File: src/rtl/gray_code_counter_pkg.sv
// Shared definitions for the Gray code counter and its Gray-sample monitor.
//   - DEFAULT_WIDTH / DEFAULT_ERR_CNT_W : default parameter values for the top
//   - bin2gray / gray2bin               : conversions on a 32-bit container;
//     callers zero-extend narrower values and truncate the result. Leading
//     zeros do not change either conversion, so this holds for any width up to 32.
package gray_code_counter_pkg;

    localparam int DEFAULT_WIDTH     = 4;
    localparam int DEFAULT_ERR_CNT_W = 8;
    localparam int MAX_WIDTH         = 32;

    function automatic logic [MAX_WIDTH-1:0] bin2gray(input logic [MAX_WIDTH-1:0] b);
        return b ^ (b >> 1);
    endfunction

    function automatic logic [MAX_WIDTH-1:0] gray2bin(input logic [MAX_WIDTH-1:0] g);
        logic [MAX_WIDTH-1:0] b;
        b[MAX_WIDTH-1] = g[MAX_WIDTH-1];
        for (int i = MAX_WIDTH - 2; i >= 0; i--) begin
            b[i] = b[i+1] ^ g[i];
        end
        return b;
    endfunction

endpackage

File: src/rtl/gray_code_counter_gray2bin_dec.sv
// Purely combinational Gray-to-binary decoder.
//   gray : input  WIDTH  Gray-coded value
//   bin  : output WIDTH  binary decode (b[MSB] = g[MSB], b[i] = b[i+1] ^ g[i])
module gray2bin_dec
    import gray_code_counter_pkg::*;
#(
    parameter int WIDTH = DEFAULT_WIDTH
) (
    input  logic [WIDTH-1:0] gray,
    output logic [WIDTH-1:0] bin
);

    logic [MAX_WIDTH-1:0] bin_full;

    assign bin_full = gray2bin(MAX_WIDTH'(gray));
    assign bin      = bin_full[WIDTH-1:0];

endmodule

File: src/rtl/gray_code_counter.sv
// Up/down counter with registered binary and Gray outputs, plus an independent
// monitor that decodes an external Gray stream and flags illegal steps.
//   clk, rst_n          : clock, asynchronous active-low reset
//   en, up_dn           : count enable, direction (1 = up)
//   load, load_val      : synchronous load (has priority over en)
//   gray_q, bin_q, wrap : registered count (Gray / binary), wrap-around pulse
//   g_in, g_vld         : external Gray sample and qualifier
//   bin_out, bin_vld    : registered decode of g_in and its qualifier
//   step_err, err_cnt   : illegal-step pulse, saturating error count
module gray_code_counter
    import gray_code_counter_pkg::*;
#(
    parameter int WIDTH     = DEFAULT_WIDTH,
    parameter int ERR_CNT_W = DEFAULT_ERR_CNT_W
) (
    input  logic                 clk,
    input  logic                 rst_n,
    input  logic                 en,
    input  logic                 up_dn,
    input  logic                 load,
    input  logic [WIDTH-1:0]     load_val,
    output logic [WIDTH-1:0]     gray_q,
    output logic [WIDTH-1:0]     bin_q,
    output logic                 wrap,
    input  logic [WIDTH-1:0]     g_in,
    input  logic                 g_vld,
    output logic [WIDTH-1:0]     bin_out,
    output logic                 bin_vld,
    output logic                 step_err,
    output logic [ERR_CNT_W-1:0] err_cnt
);

    // ---------------- counter ----------------
    logic [WIDTH-1:0]     bin_nxt;
    logic                 wrap_nxt;
    logic [MAX_WIDTH-1:0] gray_nxt_full;

    always_comb begin
        bin_nxt  = bin_q;
        wrap_nxt = 1'b0;
        if (load) begin
            bin_nxt = load_val;
        end else if (en) begin
            if (up_dn) begin
                bin_nxt  = bin_q + WIDTH'(1);
                wrap_nxt = (bin_q == '1);
            end else begin
                bin_nxt  = bin_q - WIDTH'(1);
                wrap_nxt = (bin_q == '0);
            end
        end
    end

    // Gray output is registered from the next binary value so both outputs
    // change on the same edge and gray_q never glitches.
    assign gray_nxt_full = bin2gray(MAX_WIDTH'(bin_nxt));

    always_ff @(posedge clk or negedge rst_n) begin
        if (!rst_n) begin
            bin_q  <= '0;
            gray_q <= '0;
            wrap   <= 1'b0;
        end else begin
            bin_q  <= bin_nxt;
            gray_q <= gray_nxt_full[WIDTH-1:0];
            wrap   <= wrap_nxt;
        end
    end

    // ---------------- monitor ----------------
    logic [WIDTH-1:0] g_prev;
    logic             have_prev;
    logic [WIDTH-1:0] dec_bin;
    logic [WIDTH-1:0] g_diff;
    logic             multi_bit;

    gray2bin_dec #(
        .WIDTH (WIDTH)
    ) u_dec (
        .gray (g_in),
        .bin  (dec_bin)
    );

    // More than one bit differs iff clearing the lowest set bit leaves any set.
    assign g_diff    = g_in ^ g_prev;
    assign multi_bit = ((g_diff & (g_diff - WIDTH'(1))) != '0);

    always_ff @(posedge clk or negedge rst_n) begin
        if (!rst_n) begin
            bin_out   <= '0;
            bin_vld   <= 1'b0;
            step_err  <= 1'b0;
            err_cnt   <= '0;
            g_prev    <= '0;
            have_prev <= 1'b0;
        end else begin
            bin_vld  <= 1'b0;
            step_err <= 1'b0;
            if (g_vld) begin
                bin_out   <= dec_bin;
                bin_vld   <= 1'b1;
                g_prev    <= g_in;
                have_prev <= 1'b1;
                if (have_prev && multi_bit) begin
                    step_err <= 1'b1;
                    if (err_cnt != '1) begin
                        err_cnt <= err_cnt + ERR_CNT_W'(1);
                    end
                end
            end
        end
    end

endmodule

File: config.mk
export PLATFORM = asap7
export DESIGN_NAME = gray_code_counter
export DESIGN_NICKNAME = d
export VERILOG_FILES = /design/src/rtl/gray_code_counter_pkg.sv /design/src/rtl/gray_code_counter_gray2bin_dec.sv /design/src/rtl/gray_code_counter.sv
export SDC_FILE = /design/constraint.sdc
export NUM_CORES = 1
export LEC_CHECK = 0
export BUFFER_PORTS_ARGS = -buffer_cell BUFx2_ASAP7_75t_R
export CORE_MARGIN = 0.75
export CORE_UTILIZATION = 50
export CORNER = TC
export DETAILED_ROUTE_END_ITERATION = 6
export PLACE_DENSITY = 0.88
export SLEW_MARGIN = 40
export SYNTH_ARGS = -nofsm -noshare
export SYNTH_HDL_FRONTEND = slang
export SYNTH_SLANG_ARGS = --single-unit
File: constraint.sdc
# times in ps, capacitances in fF
create_clock -name clk -period 350 [get_ports clk]
set_clock_uncertainty 5 [all_clocks]
set_input_delay 105 -clock clk [delete_from_list [all_inputs] [get_ports clk]]
set_output_delay 105 -clock clk [all_outputs]
set_load 1 [all_outputs]
Word level (Yosys, flattened, before mapping)

Index checks and enable logic that the tools add are counted.

Output and inout port bits: 23
Input port bits: 14
Logic and storage cells: 34
Bits in registers: 28

Muxes and demuxes: 9
Add/sub/neg operators: 4
Bitwise operators: 6
Reductions and logical operators: 4
Eq/ne operators: 2

Operator list:

| operator                                                            | number |
|---|---|
| 4-bit two-way mux                                                   | 3 |
| 8-bit by 1-bit adder with 8-bit output (second input constant)      | 1 |
| 8-bit inequality test (second input constant)                       | 1 |
| 4-bit by 1-bit subtractor with 4-bit output (second input constant) | 2 |
| 1-bit two-way mux                                                   | 6 |
| 4-bit by 1-bit adder with 4-bit output (second input constant)      | 1 |
| 4-bit bitwise AND                                                   | 1 |
| 4-bit == test (second input constant)                               | 1 |
| 4-bit zero test                                                     | 1 |
| 4-bit nonzero test                                                  | 1 |
| 4-bit by 3-bit bitwise XOR with 4-bit output                        | 1 |
| 4-bit bitwise XOR                                                   | 1 |
| 3-bit AND reduction                                                 | 1 |
| 1-bit bitwise XOR                                                   | 3 |
| 1-bit logical AND                                                   | 1 |

Depth between registers and ports, before layout

Gate-level depths: netlist (run 1).

Word-level depth: 7
Mapped depth: 6
Depth with buffers taken out: 6

By module

Synthesis (run 1) repeated with hierarchy kept, for this count alone.

Cells, all modules: 138
Area, all modules: 20.937 um2

Modules (own cells, without submodules):

| module            | area each (um2) | cells each | times used | seq. area each (um2) |
|---|---|---|---|---|
| gray_code_counter | 20.193          | 133        | 1          | 10.235 |
| gray2bin_dec      | 0.744           | 5          | 1          | 0.000 |

Worst setup path before layout (run 1)

No wires, ideal clock.

Path kind: input -> register
Start: input g_in[2]
End: register err_cnt[3]
Arrival: 276.6 ps
Setup slack: 43.5 ps
Required time: 320.1 ps
Setup time: 24.9 ps
Cell stages on the path: 5
Path buffers: 0
Cells stage by stage: XOR2x2 -> OA211x2 -> OR4x2 -> OR4x1 -> XNOR2x1

Cells in the longest elaborated chain, start to end: 6

Ends and longest elaborated chain:

| what                                        | line                     | source |
|---|---|---|
| from (decl)                                 | gray_code_counter.sv:25  | `input logic [WIDTH-1:0] g_in,` |
| 4-bit bitwise XOR *                         | gray_code_counter.sv:85  | `assign g_diff = g_in ^ g_prev;` |
| 4-bit by 1-bit subtractor with 4-bit output | gray_code_counter.sv:86  | `assign multi_bit = ((g_diff & (g_diff - WIDTH'(1))) != '0);` |
| 4-bit bitwise AND *                         | gray_code_counter.sv:86  |  |
| 4-bit nonzero test *                        | gray_code_counter.sv:86  |  |
| 1-bit logical AND *                         | gray_code_counter.sv:104 | `if (have_prev && multi_bit) begin` |
| 3-bit AND reduction (no line) *             | -                        |  |
| to (signal assigned)                        | gray_code_counter.sv:107 | `err_cnt <= err_cnt + ERR_CNT_W'(1);` |
| to (decl)                                   | gray_code_counter.sv:30  | `output logic [ERR_CNT_W-1:0] err_cnt` |

Mark *: on every way between the ends. The rest lies on a longest branch, timed or not.
A chain may end at the register's enable or synchronous reset.

Worst setup path in the final report (run 1)

Start: register bin_q[0]
End: output bin_q[0]

RTL lines:

| what                   | line                    | source |
|---|---|---|
| from (decl)            | gray_code_counter.sv:23 | `output logic [WIDTH-1:0] bin_q,` |
| from (signal assigned) | gray_code_counter.sv:64 | `bin_q <= bin_nxt;` |

No word-level cell between the ends.

==> results of run 1 <==
[layout by cell type, fill, tap and decap left out]
cell type and instances:
NOR2x1 5, INVx6 1, INVx1 26, BUFx2 39
OR3x1 7, BUFx3 1, OR4x2 2, OA211x2 2
XOR2x2 6, AND3x1 3, XNOR2x2 8, OR2x4 1
OA21x2 7, AND4x1 2, AO21x1 6, AND2x2 7
TIEHIx1 26, NAND2x1 6, FAx1 1, OAI21x1 4
OR4x1 3, XNOR2x1 3, INVx3 1, DFFASRHQNx1 26
[critical path, cell delays in order, from the launching register on]
cell and delay (ps):
DFFASRHQNx1 86, INVx1 21, BUFx2 23
[power by group through the flow]
| stage | logic [mW] | registers, mW | clock network [mW] |
|---|---|---|---|
| floorplan | 0.0763 | 0.125 | 0 |
| global placement | 0.105 | 0.127 | 0 |
| detailed placement | 0.107 | 0.128 | 0 |
| CTS | 0.107 | 0.125 | 0.0379 |
| global route | 0.113 | 0.127 | 0.0399 |
| finish | 0.106 | 0.125 | 0.0367 |
[final timing paths]
path	end	slack, ps
max in group asynchronous	bin_q[0]$_DFF_PN0_	252
hold reg to reg	have_prev$_DFFE_PN0P_	47
min in group asynchronous	err_cnt[6]$_DFFE_PN0P_	55
setup reg to reg	gray_q[1]$_DFF_PN0_	64
hold / removal	have_prev$_DFFE_PN0P_	47
setup / recovery	bin_q[0]	60
[cells in the mapped netlist]
cell type,n
TIEHIx1,1
BUFx6f,1
INVx1,26
BUFx2,3
NOR2x1,5
OR3x1,7
OA21x2,7
OAI21x1,4
DFFASRHQNx1,26
AND3x1,3
OA211x2,2
AO21x1,6
FAx1,1
AND2x2,7
OR4x2,2
INVx6,1
OR2x4,1
XOR2x2,6
AND4x1,2
NAND2x1,6
OR4x1,3
XNOR2x2,8
XNOR2x1,3
[final cells by class]
cell class	count	area [um^2]
Sequential cell	26	9.86
Tie cell	26	1.14
Clock buffer	3	0.219
Multi-Input combinational cell	73	8.22
Inverter	27	1.25
Clock inverter	1	0.0729
Tap cell	46	1.34
Fill cell	233	14.1
Timing Repair Buffer	37	2.71
[cells by family after synthesis]
kind of cell    synth area share (%)
compound gates                  9.82
flops                           49.9
xor+xnor                        14.0
buf+inv                         8.20
other cells                    0.222
simple gates                    16.8
fa+ha+maj                       1.03
[stage by stage]
stage / hold WS [ps] / setup slack [ps] / total power [mW] / std cells / util (%)
after global placement: 50.2 / 18.0 / 0.233 / 235 / 63.0
after global routing: 51.1 / 49.6 / 0.280 / 239 / 63.8
after floorplan: 48.1 / 43.5 / 0.201 / 156 / -
after CTS: 48.0 / 58.4 / 0.270 / 239 / 63.8
after detailed placement: 49.9 / 15.5 / 0.235 / 235 / 63.0
final: 47.5 / 60.0 / 0.268 / 239 / 63.8
[state kept, by name, indices dropped and copies added (netlist names)]
signal / cells
wrap: 1
g_prev: 3
bin_out: 4
bin_q: 4
err_cnt: 8
step_err: 1
have_prev: 1
bin_vld: 1
gray_q: 3
[layer usage]
| metal | share of wire, % | track usage (%) |
|---|---|---|
| M2 | 35 | 13.9 |
| M3 | 51 | 14.6 |
| M4 | 7.0 | 2.05 |
| M5 | 5.6 | 2.61 |
| M6 | 0 | 0 |
| M7 | 0 | 0 |
==> metrics, run 1 <==
status completed; global-route wire length before repair 527 um; share of cells above drive strength 1 38.9%; Post-CTS Repair Setup Buffers 0; Max Freq 3450 MHz; Critical Path Sink Type primary output; Yosys top cell by area DFFASRHQNx1; die area 60.6 um^2; H-Tree Depth 1; Final setup viols 0; YS warnings 1; IO Count 37; Slew Limit Headroom 64.1%; M2 Wirelength 106 um; fin crit period 290 ps; top cell type's share of synthesized area 49.9%; Leakage 15.1 nW; Psw 0.0929 mW; crit share post-route 82.9%; final hold vios 0; DR iter-0 viols 34; DR DRC count 0; Worst-Skew Late Latency 51 ps; vias 1255; cells after synthesis 131; placed cell areas 24.5 um^2; Seq/Total Area, Yosys 49.9%; Power Density 10800 nW/um^2; grt ovf 0; Int Power 0.175 mW; Sink Count 26; CTS Buf Count 3; Core Box Area 38.9 um^2; hold path cells 1; hold path start have_prev$_DFFE_PN0P_; maximum vdd drop 3.39 mV; CTS tree built; largest net degree at the start of global routing 27; reg2reg start bin_q[0]$_DFF_PN0_; input/output buffers 36; DR WL M3 155 um; Clock Tree Buf Depth 2; RSZ-0062 raised after global routing no; CTS clock-pin slew for the worst setup and hold paths 45 ps; Area growth syn-to-layout 25.7%; Routed WL 301 um; Ant. Diodes 0; Total Routing Usage GR 6.79%; HP Class reg -> reg; worst reg-to-reg path cell count 6; worst-path fanout max 4; Final #Nets 209; vias in the first global route 1321; crit path launch bin_q[0]$_DFF_PN0_; hold_buf cts 0; max_cap viols 0; Critical Path RT 240 ps; Sw Ratio 34.7%; Clock Power Share 13.7%; fin. max-slew vios 0; Worst-Margin Slew 115 ps; vias per cell 5.25; Root Buffer BUFx2; gpl congestion 0.499; Crit Path Category reg -> out; Final TNS setup 0 ps; M4 WL 21 um; starting density of the core 50.7%; Layout Cell Area excl Fill 24.8 um^2; Die Width 7.78 um; HPWL after DPL 250 um; Post-Syn Area 19.7 um^2; routed len/inst 1.26 um; main area contributors after synthesis DFFASRHQNx1 50%, XNOR2x2 6.5%, INVx1 5.8%; mean instance size in the synthesized netlist 0.151 um^2; antenna viol nets, final 0; startpoint types flop; Yosys cell types 23; die height 7.78 um; Flop pwr share 46.6%; #FFs+latches synth 26; Gate power share 39.7%; TritonRoute pass-1 iters 3; Worst EP arrival 180 ps; Resized cells post-CTS 0; Site Rows 23
Power figures use the tool's default switching activity.
==> run 2: changes to the inputs <==
--- a/config.mk
+++ b/config.mk
@@ -7,7 +7,7 @@
 export LEC_CHECK = 0
 export BUFFER_PORTS_ARGS = -buffer_cell BUFx2_ASAP7_75t_R
 export CORE_MARGIN = 0.75
-export CORE_UTILIZATION = 50
+export CORE_UTILIZATION = 48
 export CORNER = TC
 export DETAILED_ROUTE_END_ITERATION = 6
 export PLACE_DENSITY = 0.88
==> constraint.sdc (replaced) <==
# times in ps, capacitances in fF
create_clock -name clk -period 256 [get_ports clk]
set_clock_uncertainty 5 [all_clocks]
set_input_delay 76.8 -clock clk [delete_from_list [all_inputs] [get_ports clk]]
set_output_delay 76.8 -clock clk [all_outputs]
set_load 1 [all_outputs]
==> metrics, run 2 (synthesis gave the netlist of run 1 again) <==
biggest regs err_cnt x8, bin_out x4, bin_q x4; vias per cell 5.22; IO Count 37; vias in the first global route 1363; RSZ-0062 raised after global routing yes; Critical Path RT 291 ps; final hold vios 0; crit share post-route 107%; maximum vdd drop 5.47 mV; Final setup viols 10; fin crit period 274 ps; share of cells above drive strength 1 50.0%; Ant. Diodes 0; DR iter-0 viols 10; routed len/inst 1.28 um; CTS clock-pin slew for the worst setup and hold paths 45 ps; CTS Buf Count 3; grt ovf 0; Power Density 15300 nW/um^2; Worst EP arrival 308 ps; HP Class in -> async; worst-path fanout max 3; global-route wire length before repair 563 um; input/output buffers 36; startpoint types flop; most frequent cells in the layout 34 x BUFx2, 32 x BUFx3, 26 x DFFASRHQNx1, 26 x TIEHIx1, 18 x INVx1; Critical Path Sink Type flop; Slew Limit Headroom 65.2%; most common cell after layout, fill and taps aside BUFx2; antenna viol nets, final 0; H-Tree Depth 1; CTS tree built; Sink Count 26; worst reg-to-reg path cell count 6; failing checks negative setup slack; HPWL after DPL 273 um; die area 62.6 um^2; Pwr Total 0.420 mW; die height 7.91 um; fin. max-slew vios 0; largest net degree at the start of global routing 27; Worst-Skew Late Latency 51 ps; final setup margin -17.6 ps; TritonRoute pass-1 iters 2; starting density of the core 49.9%; Die Width 7.91 um; Root Buffer BUFx2; max_cap viols 0; Site Rows 23; max FFs per register 8; Area growth syn-to-layout 39.2%; Largest Register err_cnt; Core Box Area 39.6 um^2; Hold Slack 28.7 ps; gpl congestion 0.527; Leakage 18.7 nW; vias 1389; Worst-Margin Slew 111 ps; Max Freq 3660 MHz; status finished with violations; DR DRC count 0; Crit Path Category reg -> reg; Routed WL 340 um; Clock Tree Buf Depth 2; Total Routing Usage GR 7.34%; Final #Nets 236
## run 2: changes by cell type in the layout (fill, tap and decap cells not counted)
cell and change:
AND2x2 -1, AND2x4 +1, BUFx2 -5, BUFx3 +31, BUFx6f +1, INVx1 -8, INVx2 +8
## run 2: final cells by class
class / instances / area [um^2]
inverter: 27 / 1.37
clock inverter: 1 / 0.0729
clock buffer: 3 / 0.219
multi-input combinational: 73 / 8.28
sequential: 26 / 9.86
tie: 26 / 1.14
tap: 46 / 1.34
fill: 191 / 12.1
timing repair buffer: 64 / 5.21
## run 2: metal layers
layer,global-route usage [%],share of wire (%),wire (um)
M4,2.02,8.5,29
M6,0,0,0
M7,0,0,0
M5,2.49,5.6,19
M2,14.8,33,112
M3,16.4,53,179
## run 2: worst max-delay path: stages (launching register included)
cell and delay, ps:
DFFASRHQNx1 78, FAx1 34, XNOR2x2 34, AND2x4 19, XNOR2x2 33, OA21x2 28, XNOR2x2 30
## run 2: path summary, 6_finish.rpt
kind | start | to | slack (ps)
worst max-delay path | bin_q[0]$_DFF_PN0_ | gray_q[2]$_DFF_PN0_ | -18
worst min-delay path | rst_n | bin_out[1]$_DFFE_PN0P_ | 29
worst max register to register | bin_q[0]$_DFF_PN0_ | gray_q[2]$_DFF_PN0_ | -18
worst min register to register | have_prev$_DFFE_PN0P_ | have_prev$_DFFE_PN0P_ | 48
max in group asynchronous | rst_n | gray_q[2]$_DFF_PN0_ | 187
min in group clk | g_in[1] | g_prev[1]$_DFFE_PN0P_ | 39
## run 2: where the power goes
group / internal (mW) / total, mW / switching (mW)
logic: 0.122 / 0.206 / 0.0847
clock network: 0.0139 / 0.0503 / 0.0364
registers: 0.144 / 0.163 / 0.0192
## run 2: per-stage QoR
stage	util [%]	cells	setup TNS, ps	instance area [um^2]	worst slack [ps]
3_5_place_dp	66.4	255	-382	26.3	-41.2
4_1_cts	68.0	262	-104	26.9	-19.7
6_report	69.5	266	-98.2	27.5	-17.6
5_1_grt	69.5	266	-170	27.5	-23.6
2_1_floorplan	-	156	-94.3	21.0	-19.6
3_3_place_gp	66.4	255	-336	26.3	-39.0
## run 2: timing repair
item / in CTS / in global routing
pin swaps: 6 / 10
setup endpoints to repair: 15 / 23
setup buffers: 5 / 4
hold buffers: 0 / 0
resized for setup: 5 / 10
